[src/rtl/pipeline_pkg.sv]
// Shared types and constants for the pipeline hazard logic.
// Holds the hazard FSM states, forwarding select encodings and register-zero index.
package pipeline_pkg;

  typedef enum logic [1:0] {
    RUN         = 2'd0,
    BRANCH_WAIT = 2'd1,
    FLUSH       = 2'd2
  } hz_state_t;

  localparam logic [1:0] FWD_REG = 2'b00;
  localparam logic [1:0] FWD_W   = 2'b01;
  localparam logic [1:0] FWD_M   = 2'b10;

  localparam logic [4:0] REG_ZERO = 5'd0;

  // Register $zero is hard-wired, so a write to it never produces a usable value.
  function automatic logic live_write(input logic en, input logic [4:0] dst,
                                      input logic [4:0] src);
    return en && (dst != REG_ZERO) && (dst == src);
  endfunction

endpackage

[src/rtl/hazard_ctrl_fwd_sel.sv]
// EX-stage operand forwarding select for a single ALU source.
// The M-stage result is newer than the W-stage result, so M wins when both match.
module fwd_sel
  import pipeline_pkg::*;
(
  input  logic [4:0] src,
  input  logic [4:0] write_reg_m,
  input  logic       reg_write_m,
  input  logic [4:0] write_reg_w,
  input  logic       reg_write_w,
  output logic [1:0] sel
);

  always_comb begin
    sel = FWD_REG;
    if (live_write(reg_write_m, write_reg_m, src)) begin
      sel = FWD_M;
    end else if (live_write(reg_write_w, write_reg_w, src)) begin
      sel = FWD_W;
    end
  end

endmodule

[src/rtl/hazard_ctrl.sv]
// Central hazard controller: EX forwarding, load-use stalls and branch resolution sequencing.
// Forwarding and load-use are same-cycle; branch actions follow the registered FSM state.
module hazard_ctrl
  import pipeline_pkg::*;
#(
  parameter int BRANCH_TIMEOUT = 8,
  parameter int CNT_W          = 32
) (
  input  logic             clk,
  input  logic             rst,
  input  logic [4:0]       rs_d,
  input  logic [4:0]       rt_d,
  input  logic             branch_d,
  input  logic [4:0]       rs_e,
  input  logic [4:0]       rt_e,
  input  logic [4:0]       write_reg_e,
  input  logic             reg_write_e,
  input  logic             mem_to_reg_e,
  input  logic [4:0]       write_reg_m,
  input  logic             reg_write_m,
  input  logic [4:0]       write_reg_w,
  input  logic             reg_write_w,
  input  logic             branch_resolved,
  input  logic             branch_taken,
  output logic             stall_f,
  output logic             stall_d,
  output logic             flush_d,
  output logic             flush_e,
  output logic [1:0]       forward_a_e,
  output logic [1:0]       forward_b_e,
  output logic             resume,
  output logic             redirect,
  output logic             timeout_err,
  output logic [CNT_W-1:0] stall_count
);

  localparam int WAIT_W = ($clog2(BRANCH_TIMEOUT) > 0) ? $clog2(BRANCH_TIMEOUT) : 1;
  localparam logic [WAIT_W-1:0] WAIT_LAST = WAIT_W'(BRANCH_TIMEOUT - 1);

  hz_state_t         state, state_next;
  logic [WAIT_W-1:0] wait_cnt;
  logic [1:0]        fwd_a_raw, fwd_b_raw;
  logic              lu;
  logic              timeout_set;

  fwd_sel u_fwd_a (
    .src         (rs_e),
    .write_reg_m (write_reg_m),
    .reg_write_m (reg_write_m),
    .write_reg_w (write_reg_w),
    .reg_write_w (reg_write_w),
    .sel         (fwd_a_raw)
  );

  fwd_sel u_fwd_b (
    .src         (rt_e),
    .write_reg_m (write_reg_m),
    .reg_write_m (reg_write_m),
    .write_reg_w (write_reg_w),
    .reg_write_w (reg_write_w),
    .sel         (fwd_b_raw)
  );

  assign forward_a_e = rst ? FWD_REG : fwd_a_raw;
  assign forward_b_e = rst ? FWD_REG : fwd_b_raw;

  assign lu = mem_to_reg_e && reg_write_e && (write_reg_e != REG_ZERO) &&
              ((write_reg_e == rs_d) || (write_reg_e == rt_d));

  always_ff @(posedge clk) begin
    if (rst) begin
      state <= RUN;
    end else begin
      state <= state_next;
    end
  end

  // Load-use outranks a branch in decode; the branch is picked up once the bubble is in.
  always_comb begin
    state_next  = state;
    stall_f     = 1'b0;
    stall_d     = 1'b0;
    flush_d     = 1'b0;
    flush_e     = 1'b0;
    resume      = 1'b0;
    redirect    = 1'b0;
    timeout_set = 1'b0;
    if (!rst) begin
      unique case (state)
        RUN: begin
          if (lu) begin
            stall_f = 1'b1;
            stall_d = 1'b1;
            flush_e = 1'b1;
          end else if (branch_d) begin
            state_next = BRANCH_WAIT;
          end
        end
        BRANCH_WAIT: begin
          stall_f = 1'b1;
          flush_d = 1'b1;
          if (branch_resolved) begin
            resume     = 1'b1;
            state_next = branch_taken ? FLUSH : RUN;
          end else if (wait_cnt == WAIT_LAST) begin
            resume      = 1'b1;
            timeout_set = 1'b1;
            state_next  = RUN;
          end
        end
        FLUSH: begin
          redirect   = 1'b1;
          flush_d    = 1'b1;
          flush_e    = 1'b1;
          state_next = RUN;
        end
        default: state_next = RUN;
      endcase
    end
  end

  always_ff @(posedge clk) begin
    if (rst || state != BRANCH_WAIT) begin
      wait_cnt <= '0;
    end else begin
      wait_cnt <= wait_cnt + WAIT_W'(1);
    end
  end

  always_ff @(posedge clk) begin
    if (rst) begin
      timeout_err <= 1'b0;
    end else if (timeout_set) begin
      timeout_err <= 1'b1;
    end
  end

  always_ff @(posedge clk) begin
    if (rst) begin
      stall_count <= '0;
    end else if (stall_f) begin
      stall_count <= stall_count + CNT_W'(1);
    end
  end

endmodule

[config.mk]
export PLATFORM = ihp-sg13g2
export DESIGN_NAME = hazard_ctrl
export DESIGN_NICKNAME = d
export VERILOG_FILES = /design/src/rtl/pipeline_pkg.sv /design/src/rtl/hazard_ctrl_fwd_sel.sv /design/src/rtl/hazard_ctrl.sv
export SDC_FILE = /design/constraint.sdc
export NUM_CORES = 1
export LEC_CHECK = 0
export BUFFER_PORTS_ARGS = -buffer_cell sg13g2_buf_2
export CAP_MARGIN = 20
export CORE_ASPECT_RATIO = 1.25
export CORE_MARGIN = 20
export CORE_UTILIZATION = 50
export CTS_CLUSTER_DIAMETER = 150
export DETAILED_ROUTE_END_ITERATION = 6
export PLACE_DENSITY = 0.85
export SETUP_SLACK_MARGIN = 0.2
export SLEW_MARGIN = 25
export SYNTH_ARGS = -nofsm -noshare
export SYNTH_HDL_FRONTEND = slang
export SYNTH_SLANG_ARGS = --single-unit
export TNS_END_PERCENT = 30
[constraint.sdc]
create_clock -name clk -period 2.33 [get_ports clk]
set_input_delay 0.699 -clock clk [delete_from_list [all_inputs] [get_ports clk]]
set_output_delay 0.699 -clock clk [all_outputs]
set_load 0.005 [all_outputs]
==> results.rst, run 1 <==
.. list-table::
   :header-rows: 1

   * - Metric
     - Value
   * - Die Area
     - 18400 um2
   * - Final sum of negative setup slack
     - 0 ns
   * - Sequential cell fraction of total power
     - 68.9%
   * - Port Buffer Count
     - 86
   * - Cells taking the most area after synthesis
     - sg13g2_dfrbpq_1 (41%), sg13g2_a21o_1 (7.5%), sg13g2_nand3_1 (7.4%)
   * - Num rows
     - 27
   * - Number of hold violations in the final report
     - 0
   * - Detailed Route WL
     - 9510 um
   * - Data arrival at the endpoint of the critical path
     - 1.43 ns
   * - Worst-case clock skew
     - 0.00419 ns
   * - Buffers & Inverters on Critical Path
     - 2
   * - Routability congestion estimate
     - 0.621
   * - Max stage delay cell, worst path
     - sg13g2_or4_1
   * - Placeable core area
     - 8670 um2
   * - Number of nets in the layout
     - 492
   * - Busiest layer in global routing
     - Metal2
   * - Critical path startpoint category
     - input pin
   * - Post-route fraction of the period consumed by the critical path
     - 91.4%
   * - Root buffer cell
     - sg13g2_buf_4
   * - CTS Hold Buffers Added
     - 0
   * - Transition at the pin with the smallest max-transition slack
     - 0.306 ns
   * - Max clock buf depth
     - 2
   * - GR Overflow Total
     - 0
   * - Metal3 global-route usage
     - 11.7%
   * - DPL Wire Length
     - 7970 um
   * - H-tree Lvls
     - 3
   * - Area grow syn2layout
     - 27.1%
   * - #FFs+latches synth
     - 38
   * - Final setup fails
     - 0
   * - Post-cts gate resize count
     - 0
   * - Combinational family with the most area after synthesis
     - simple AND/OR/NAND/NOR gates
   * - Vias per cell
     - 5.36
   * - Max stage delay on crit path
     - 0.20 ns
   * - Antenna violations before repair
     - 0
   * - CTS Buf Count
     - 9
   * - Share of cell area taken by muxes after synthesis
     - 1.59%
   * - Relative slew slack
     - 87.8%
   * - GR Util Metal4
     - 0.178%
   * - Synth warnings
     - 1
   * - Data required, critical path
     - 1.63 ns
   * - Largest net degree at the start of global routing
     - 9
   * - Total global routing track utilization
     - 7.15%
   * - Clock latency on the worst-skew pair
     - 0.22 ns
   * - Static Leak
     - 208 nW
   * - Kind of critical path
     - input pin to primary output
   * - Internal power of the cells
     - 0.00108 W
   * - Top cell type by total area after synthesis
     - sg13g2_dfrbpq_1
   * - Die outline width
     - 125 um
   * - Ratio of total power to cell area
     - 223 nW/um2
   * - Post-synthesis sequential area ratio
     - 40.9%
   * - Max-capacitance violation count
     - 0
   * - Cell seen most often among critical-path stages
     - sg13g2_buf_2
   * - Result of the run
     - finished clean
   * - Series of cell instances along the critical path
     - buf_2 -> or4_1 -> o21ai_1 -> nor4_1 -> nor3_1 -> buf_2
   * - Relative contribution of combinational cells to total power
     - 8.7%
   * - Number of nets with antenna violations after detailed routing
     - 0
   * - Number of library cell types mapped by synthesis
     - 28
   * - Pre-Repair DR Iteration Count
     - 4
   * - Total number of vias
     - 2400
   * - Effective utilization at floorplan
     - 52.5%
   * - GR Layer Usage Metal2
     - 17.4%
   * - Fraction of the mapped netlist area in compound gates
     - 14.4%
   * - Pins over their fanout limit
     - 0
   * - Minimum clock period
     - 2.13 ns
   * - Top flip-flop cell by instance count after synthesis
     - sg13g2_dfrbpq_1
   * - Post-Route Hold Slack
     - 0.305 ns
   * - Global-route wire length before repair
     - 14900 um
   * - Clock input transition at the sequential cells of the worst setup and hold paths
     - 0.04 ns
   * - Routed wire per std cell
     - 21.2 um
   * - Worst hold path type
     - flip-flop to flip-flop
   * - Fraction of post-synthesis cell area in the top cell type by area
     - 40.9%
   * - Number of tapcells
     - 0
   * - Simple-gate share of the synthesized area
     - 27.0%
   * - Worst-path maximum fanout
     - 3
   * - Number of global-route vias before repair
     - 2472
   * - Die outline height
     - 147 um
   * - TritonCTS sink count
     - 38
   * - Number of DRC violations after detailed routing
     - 0
   * - Crit end category
     - primary output
   * - Maximum operating frequency
     - 470 MHz
   * - Relative contribution of the clock network to total power
     - 22.4%
   * - Cell family contributing the most delay on the critical path
     - simple AND/OR/NAND/NOR gates
   * - TritonCTS clock tree
     - done
   * - Maximum resistive drop on vdd
     - 1.41 mV
   * - Average instance area after synthesis
     - 14.8 um2
   * - Gate count of the mapped netlist
     - 307
   * - Layout cell share with drive strength beyond 1
     - 23.0%
   * - Top-level port count
     - 87
   * - RSZ-0062 raised after global routing
     - true
   * - NetSw
     - 0.000208 W
   * - XOR/XNOR share of the synthesized area
     - 10.2%
   * - Combined area of all synthesized cells
     - 4560 um2
   * - Proportion of total power due to net switching
     - 16.1%
   * - Max-slew violation count
     - 0
   * - Number of DRC markers in iteration 0
     - 126
   * - Ant. Diodes
     - 0
repair_timing:
action	in CTS	in global routing
hold endpoints to repair	0	0
pin swaps	1	0
setup buffers	1	0
setup endpoints to repair	1	6
cloned	0	0
cell usage in the layout, fill, tap and decap left out:
cell	n
sg13g2_nand2_1	6
sg13g2_a22oi_1	2
sg13g2_nor3_1	13
sg13g2_nand2b_1	1
sg13g2_buf_1	18
sg13g2_nor2b_1	8
sg13g2_and4_1	3
sg13g2_nand4_1	8
sg13g2_or2_1	3
sg13g2_o21ai_1	5
sg13g2_nand3_1	37
sg13g2_or4_1	2
sg13g2_a21oi_1	27
sg13g2_nor2_1	25
sg13g2_xor2_1	21
sg13g2_nor3_2	3
sg13g2_nor4_2	4
sg13g2_mux2_1	4
sg13g2_buf_4	9
sg13g2_dfrbpq_1	38
sg13g2_tiehi	38
sg13g2_xnor2_1	11
sg13g2_buf_2	87
sg13g2_nand3b_1	1
sg13g2_a21o_1	27
sg13g2_inv_1	33
sg13g2_nor4_1	4
sg13g2_and2_1	10
per-layer routing:
| layer | vias to the layer above | share of wire, % | wire length, um |
|---|---|---|---|
| Metal1 | 1328 | - | - |
| Metal2 | 1039 | 54 | 5130 |
| Metal3 | 33 | 44 | 4190 |
| Metal4 | 0 | 2.0 | 187 |
| Metal5 | - | 0 | 0 |
metrics by stage:
stage / power [W] / instances / setup WS, ns / area, um2 / utilization, %
floorplan: 0.000957 / 344 / 0.209 / 4820 / -
global placement: 0.00100 / 436 / 0.203 / 5640 / 65.1
detailed placement: 0.00101 / 436 / 0.166 / 5640 / 65.1
CTS: 0.00130 / 448 / 0.201 / 5790 / 66.8
global route: 0.00133 / 448 / 0.155 / 5790 / 66.8
finish: 0.00129 / 448 / 0.201 / 5790 / 66.8
power by group through the flow:
stage           logic, W  registers [W]  clock network (W)
4_1_cts         0.000110       0.000888           0.000299
3_5_place_dp    0.000110       0.000899                  0
2_1_floorplan  0.0000582       0.000898                  0
3_3_place_gp    0.000106       0.000899                  0
5_1_grt         0.000123       0.000888           0.000322
6_report        0.000112       0.000888           0.000289
area by class of cell:
cell class / instances / area [um2]
timing repair buffer: 105 / 920
sequential: 38 / 1860
tie: 38 / 276
multi-input combinational: 225 / 2420
clock buffer: 9 / 131
fill: 440 / 2880
clock inverter: 2 / 10.9
inverter: 31 / 169
cells in the mapped netlist, drive strengths merged, types with 2 or more instances:
cell / n
and4: 3
nand3: 37
a21o: 27
a22oi: 2
buf: 12
dfrbpq: 38
inv: 31
or4: 2
o21ai: 5
nand4: 8
a21oi: 27
xnor2: 11
mux2: 4
nor3: 16
xor2: 21
nor4: 8
nor2: 25
and2: 10
nor2b: 8
nand2: 6
or2: 3
registers in the layout (all words and copies together), names as in the netlist:
register and cells:
timeout_err 1, state 2, wait_cnt 3, stall_count 32
cells by family after synthesis:
kind of cell	after synthesis
and+or+nand+nor	128
AOI/OAI and AO/OA	61
DFF	38
muxes	4
other	1
xor gates and xnor gates	32
buffers and inverters	43
final timing paths:
check	startpoint	slack, ns	cells after the start	to
worst max-delay path	write_reg_m[3]	0.20	6	forward_b_e[0]
worst min-delay path	wait_cnt[0]	0.31	1	wait_cnt[0]
worst max register to register	stall_count[10]	0.64	7	stall_count[21]
worst min register to register	wait_cnt[0]	0.31	1	wait_cnt[0]
worst register-to-register path, stage by stage, from the launching register on:
cell,delay (ns)
sg13g2_dfrbpq_1,0.22
sg13g2_nand4_1,0.24
sg13g2_nor4_2,0.32
sg13g2_nand4_1,0.26
sg13g2_buf_2,0.18
sg13g2_nor4_2,0.14
sg13g2_nand3_1,0.11
sg13g2_a21oi_1,0.09
(Power assumes the default switching activity.)
==> run 2, diff against run 1 <==
- CORE_MARGIN: 20 -> default
- CTS_CLUSTER_DIAMETER: 150 -> 100
- REMOVE_ABC_BUFFERS: default -> 1
==> results.rst, run 2 (synthesis results as in run 1) <==
.. list-table::
   :header-rows: 1

   * - Metric
     - Value
   * - Result of the run
     - finished clean
   * - Die outline height
     - 142 um
   * - Critical path startpoint category
     - input pin
   * - Number of hold violations in the final report
     - 0
   * - Number of fill cells in the layout
     - 431
   * - Pins over their fanout limit
     - 0
   * - Static Leak
     - 200 nW
   * - Reg with most FFs
     - stall_count
   * - Placed Instances
     - 436
   * - Post-route fraction of the period consumed by the critical path
     - 91.8%
   * - Port Buffer Count
     - 86
   * - Top library cells by usage in the layout, fill and taps aside
     - sg13g2_buf_2 (82), sg13g2_dfrbpq_1 (38), sg13g2_tiehi (38), sg13g2_nand3_1 (37), sg13g2_inv_1 (33)
   * - Area grow syn2layout
     - 30.6%
   * - Max-capacitance violation count
     - 0
   * - NetSw
     - 0.000213 W
   * - Clock latency on the worst-skew pair
     - 0.22 ns
   * - Root buffer cell
     - sg13g2_buf_4
   * - Transition at the pin with the smallest max-transition slack
     - 0.323 ns
   * - Setup WS pre-CTS
     - 0.161 ns
   * - Number of nets with antenna violations after detailed routing
     - 0
   * - Routed wire per std cell
     - 22.0 um
   * - Maximum operating frequency
     - 468 MHz
   * - Total number of vias
     - 2490
   * - Kind of critical path
     - input pin to primary output
   * - Commonest non-fill, non-tap cell in the layout
     - sg13g2_buf_2
   * - Number of tapcells
     - 0
   * - GR Overflow Total
     - 0
   * - Hold Crit Start
     - wait_cnt[0]
   * - Proportion of total power due to net switching
     - 16.3%
   * - Buffers & Inverters on Critical Path
     - 2
   * - Number of global-route vias before repair
     - 2474
   * - DPL Wire Length
     - 8000 um
   * - Pre-Repair DR Iteration Count
     - 4
   * - CTS Buf Count
     - 9
   * - Total global routing track utilization
     - 8.00%
   * - TritonCTS clock tree
     - done
   * - Max-slew violation count
     - 0
   * - Post-route insts no fill
     - 451
   * - Global-route wire length before repair
     - 15200 um
   * - Number of DRC violations after detailed routing
     - 0
   * - Num rows
     - 27
   * - Cell seen most often among critical-path stages
     - sg13g2_buf_2
   * - Worst hold path type
     - flip-flop to flip-flop
   * - Maximum resistive drop on vdd
     - 2.10 mV
   * - Post-Route Hold Slack
     - 0.311 ns
   * - Max FFs per register
     - 32
   * - Placeable core area
     - 8670 um2
   * - Internal power of the cells
     - 0.00109 W
   * - Worst-case clock skew
     - 0.00325 ns
   * - Max stage delay on crit path
     - 0.18 ns
   * - Series of cell instances along the critical path
     - buf_2 -> or4_1 -> o21ai_1 -> nor4_2 -> nor3_1 -> buf_2
   * - Die Area
     - 17100 um2
   * - Max stage delay cell, worst path
     - sg13g2_or4_1
   * - Relative slew slack
     - 87.1%
   * - Routability congestion estimate
     - 0.614
   * - Final setup fails
     - 0
   * - Antenna violations before repair
     - 0
   * - RSZ-0062 raised after global routing
     - true
   * - Effective utilization at floorplan
     - 52.5%
   * - Top-level port count
     - 87
   * - Relative contribution of combinational cells to total power
     - 9.6%
   * - Data required, critical path
     - 1.63 ns
   * - Data arrival at the endpoint of the critical path
     - 1.44 ns
   * - Clock input transition at the sequential cells of the worst setup and hold paths
     - 0.04 ns
   * - Ant. Diodes
     - 0
   * - Ratio of total power to cell area
     - 219 nW/um2
   * - Relative contribution of the clock network to total power
     - 22.1%
   * - Area used by multi-input combinational logic
     - 2470 um2
   * - Crit end category
     - primary output
   * - Post-Route Utilization
     - 68.6%
   * - Detailed Route WL
     - 9900 um
   * - Register cell area after layout
     - 1860 um2
   * - Max clock buf depth
     - 2
   * - Worst setup slack for register-to-register paths
     - 0.51 ns
   * - Crit Reg-Reg Startpoint
     - stall_count[10]
   * - Die outline width
     - 120 um
   * - Sequential cell fraction of total power
     - 68.2%
   * - Layout cell share with drive strength beyond 1
     - 24.4%
   * - Vias per cell
     - 5.52
   * - Cell family contributing the most delay on the critical path
     - simple AND/OR/NAND/NOR gates
   * - TritonCTS sink count
     - 38
   * - Final Power
     - 0.00130 W
   * - Largest net degree at the start of global routing
     - 9
   * - CTS Hold Buffers Added
     - 0
   * - Number of nets in the layout
     - 495
   * - Minimum clock period
     - 2.14 ns
   * - Largest registers
     - stall_count x32, wait_cnt x3, state x2
   * - Worst-path maximum fanout
     - 3
   * - Number of DRC markers in iteration 0
     - 158
   * - H-tree Lvls
     - 3
   * - Critical path launch point
     - write_reg_m[4]
   * - Crit path setup slack, layout
     - 0.192 ns
-- run 2: cell types whose count changed in the layout (fill, tap and decap cells not counted) --
| cell | previous run | this run |
|---|---|---|
| sg13g2_buf_8 | 0 | 6 |
| sg13g2_nor3_1 | 13 | 11 |
| sg13g2_nor3_2 | 3 | 5 |
| sg13g2_buf_1 | 18 | 20 |
| sg13g2_nand2_2 | 0 | 1 |
| sg13g2_nor4_1 | 4 | 1 |
| sg13g2_nor4_2 | 4 | 7 |
| sg13g2_nand2_1 | 6 | 5 |
| sg13g2_buf_2 | 87 | 82 |
-- run 2: path summary, 6_finish.rpt --
kind,end,depth (start not counted)
worst max register to register,stall_count[19],7
worst min register to register,wait_cnt[0],1
worst max-delay path,forward_a_e[0],6
worst min-delay path,wait_cnt[0],1
-- run 2: worst reg2reg max path: cells and delay by family (launching register included) --
family / cells / stage delay, ns
AND/OR/NAND/NOR: 5 / 1.14
flip-flops: 1 / 0.22
buffers and inverters: 1 / 0.21
AO/OA/AOI/OAI: 1 / 0.11
-- run 2: area by class of cell --
| type | instances | area share, % |
|---|---|---|
| clock buffers | 9 | 2.20 |
| clock inverters | 2 | 0.183 |
| inverters | 31 | 2.84 |
| multi-input cells | 225 | 41.6 |
| flip-flops and latches | 38 | 31.3 |
| tie cells | 38 | 4.63 |
| repair buffers | 108 | 17.3 |
-- run 2: power groups by stage --
stage / Combinational, W / Clock (W) / Sequential [W]
after global routing: 0.000139 / 0.000325 / 0.000888
after detailed placement: 0.000110 / 0 / 0.000899
after global placement: 0.000107 / 0 / 0.000899
after floorplan: 0.0000513 / 0 / 0.000898
final: 0.000126 / 0.000288 / 0.000889
after CTS: 0.000111 / 0.000298 / 0.000888
-- run 2: timing repair --
action	in CTS	in global routing
pin swaps	1	15
gates resized for setup	0	13
setup endpoints to repair	3	8
cloned	0	0
setup buffers	1	3
-- run 2: metrics by stage --
stage	TNS (ns)	area, um2
after global routing	0	5950
after detailed placement	0	5640
final	0	5950
after global placement	0	5640
after floorplan	-5.45	4730
after CTS	0	5790
-- run 2: layer usage --
metal / vias to the layer above / GRT usage [%] / wire (um)
Metal3: 64 / 12.8 / 4450
Metal1: 1341 / - / -
Metal5: - / 0 / 0
Metal2: 1085 / 19.8 / 5150
Metal4: 0 / 0.138 / 300
==> run 3, diff against run 2 <==
- CTS_BUF_LIST: default -> sg13g2_buf_8
- clock period: 2.33 -> 2.25 ns (I/O delays scaled with it)
==> results.rst, run 3 (synthesis results as in run 1) <==
.. list-table::
   :header-rows: 1

   * - Metric
     - Value
   * - Root buffer cell
     - sg13g2_buf_8
   * - Relative contribution of the clock network to total power
     - 30.7%
   * - Layout cell share with drive strength beyond 1
     - 24.3%
   * - Clock input transition at the sequential cells of the worst setup and hold paths
     - 0.03 ns
   * - Worst-path maximum fanout
     - 2
   * - Maximum operating frequency
     - 471 MHz
   * - Setup WS pre-CTS
     - 0.136 ns
   * - Worst-case clock skew
     - 0.00406 ns
   * - Number of fill cells in the layout
     - 424
   * - Number of global-route vias before repair
     - 2544
   * - Maximum resistive drop on vdd
     - 2.30 mV
   * - Max-slew violation count
     - 0
   * - Global-route wire length before repair
     - 15700 um
   * - Port Buffer Count
     - 86
   * - WL Metal3
     - 4570 um
   * - Die Area
     - 17100 um2
   * - Register cell area after layout
     - 1860 um2
   * - Data required, critical path
     - 1.57 ns
   * - Worst hold path type
     - flip-flop to flip-flop
   * - Die outline width
     - 120 um
   * - Max stage delay on crit path
     - 0.21 ns
   * - Relative slew slack
     - 86.9%
   * - Largest registers
     - stall_count x32, wait_cnt x3, state x2
   * - Largest net degree at the start of global routing
     - 9
   * - Routability congestion estimate
     - 0.607
   * - Max-capacitance violation count
     - 0
   * - Total number of vias
     - 2512
   * - Area grow syn2layout
     - 32.5%
   * - Max FFs per register
     - 32
   * - Placeable core area
     - 8670 um2
   * - Num rows
     - 27
   * - Data arrival at the endpoint of the critical path
     - 1.45 ns
   * - Number of DRC violations after detailed routing
     - 0
   * - Number of nets in the layout
     - 496
   * - Buffers & Inverters on Critical Path
     - 2
   * - Result of the run
     - finished clean
   * - Internal power of the cells
     - 0.00128 W
   * - Series of cell instances along the critical path
     - buf_16 -> or4_1 -> o21ai_1 -> nor4_2 -> nor3_1 -> buf_2
   * - Routed wire per std cell
     - 22.8 um
   * - Effective utilization at floorplan
     - 52.5%
   * - Number of nets with antenna violations after detailed routing
     - 0
   * - Top-level port count
     - 87
   * - Routed wl Metal4
     - 455 um
   * - Post-route fraction of the period consumed by the critical path
     - 94.4%
   * - Ratio of total power to cell area
     - 252 nW/um2
   * - TritonCTS sink count
     - 38
   * - Relative contribution of combinational cells to total power
     - 8.6%
   * - CTS Buf Count
     - 9
   * - RSZ-0062 raised after global routing
     - true
   * - Area used by multi-input combinational logic
     - 2470 um2
   * - Die outline height
     - 142 um
   * - Wire length on Metal2
     - 5260 um
   * - Top library cells by usage in the layout, fill and taps aside
     - sg13g2_buf_2 (86), sg13g2_dfrbpq_1 (38), sg13g2_tiehi (38), sg13g2_nand3_1 (37), sg13g2_inv_1 (33)
   * - Sequential cell fraction of total power
     - 60.6%
   * - Reg with most FFs
     - stall_count
   * - Pre-Repair DR Iteration Count
     - 4
   * - NetSw
     - 0.000245 W
   * - Crit end category
     - primary output
   * - Max clock buf depth
     - 2
   * - Cell family contributing the most delay on the critical path
     - simple AND/OR/NAND/NOR gates
   * - Commonest non-fill, non-tap cell in the layout
     - sg13g2_buf_2
   * - Vias per cell
     - 5.56
   * - Number of hold violations in the final report
     - 0
   * - H-tree Lvls
     - 3
   * - Number of tapcells
     - 0
   * - Post-route insts no fill
     - 452
   * - Max stage delay cell, worst path
     - sg13g2_o21ai_1
   * - Clock latency on the worst-skew pair
     - 0.17 ns
   * - Kind of critical path
     - input pin to primary output
   * - Minimum clock period
     - 2.12 ns
   * - TritonCTS clock tree
     - done
   * - Crit path setup slack, layout
     - 0.126 ns
   * - Static Leak
     - 198 nW
   * - GR Overflow Total
     - 0
   * - Placed Instances
     - 438
   * - Final setup fails
     - 0
   * - Critical path startpoint category
     - input pin
   * - DPL Wire Length
     - 8320 um
   * - Transition at the pin with the smallest max-transition slack
     - 0.328 ns
   * - Antenna violations before repair
     - 0
   * - Ant. Diodes
     - 0
   * - Total global routing track utilization
     - 8.29%
   * - Pins over their fanout limit
     - 0
   * - Number of DRC markers in iteration 0
     - 184
   * - Proportion of total power due to net switching
     - 16.1%
   * - Detailed Route WL
     - 10300 um
   * - Final Power
     - 0.00152 W
[run 3: cell count changes in the layout (fill, tap and decap cells not counted)]
| cell | change |
|---|---|
| sg13g2_buf_16 | +2 |
| sg13g2_buf_2 | +4 |
| sg13g2_buf_4 | -9 |
| sg13g2_buf_8 | +4 |
| sg13g2_nor3_1 | +1 |
| sg13g2_nor3_2 | -1 |
[run 3: power by group through the flow]
| stage | registers (W) | clock network [W] | logic (W) |
|---|---|---|---|
| after floorplan | 0.000930 | 0 | 0.0000531 |
| after global routing | 0.000923 | 0.000508 | 0.000145 |
| after global placement | 0.000931 | 0 | 0.000112 |
| final | 0.000923 | 0.000468 | 0.000132 |
| after CTS | 0.000923 | 0.000480 | 0.000118 |
| after detailed placement | 0.000931 | 0 | 0.000116 |
[run 3: cell type report]
type | instances | share of cell area (%)
sequential | 38 | 30.8
inverter | 31 | 2.80
multi-input combinational | 225 | 40.9
tie | 38 | 4.57
timing repair buffer | 109 | 17.2
clock buffer | 9 | 3.52
clock inverter | 2 | 0.180
[run 3: path summary, 6_finish.rpt]
check	start	end	slack, ns	cells after the start
max	write_reg_m[1]	forward_b_e[0]	0.13	6
min	wait_cnt[0]	wait_cnt[0]	0.30	1
max reg2reg	stall_count[10]	stall_count[21]	0.39	7
min reg2reg	wait_cnt[0]	wait_cnt[0]	0.30	1
[run 3: stage by stage]
step / instance area [um2] / util (%) / hold WS, ns / TNS, ns
after floorplan: 4730 / - / 0.270 / -6.77
after global placement: 5650 / 65.2 / 0.286 / 0
after detailed placement: 5650 / 65.2 / 0.300 / 0
after CTS: 5900 / 68.0 / 0.305 / 0
after global routing: 6030 / 69.6 / 0.335 / 0
final: 6030 / 69.6 / 0.301 / 0
[run 3: layer usage]
| metal | up-vias | global-route usage, % | part of all wire [%] |
|---|---|---|---|
| Metal1 | 1340 | - | - |
| Metal2 | 1091 | 20.5 | 51 |
| Metal3 | 81 | 13.3 | 44 |
| Metal4 | 0 | 0.165 | 4.4 |
| Metal5 | - | 0 | 0 |
[run 3: repair_timing]
item	in CTS	in global routing
resized for setup	1	10
cloned	0	0
hold buffers	0	0
pin swaps	1	8
setup buffers	1	2
endpoints found under the setup margin	5	13
[run 3: worst register-to-register path, stage delays in order (launching register included)]
cell	delay, ns
sg13g2_dfrbpq_1	0.21
sg13g2_nand4_1	0.28
sg13g2_nor4_2	0.33
sg13g2_nand4_1	0.37
sg13g2_buf_1	0.20
sg13g2_nor4_2	0.14
sg13g2_nand3_1	0.12
sg13g2_a21oi_1	0.09
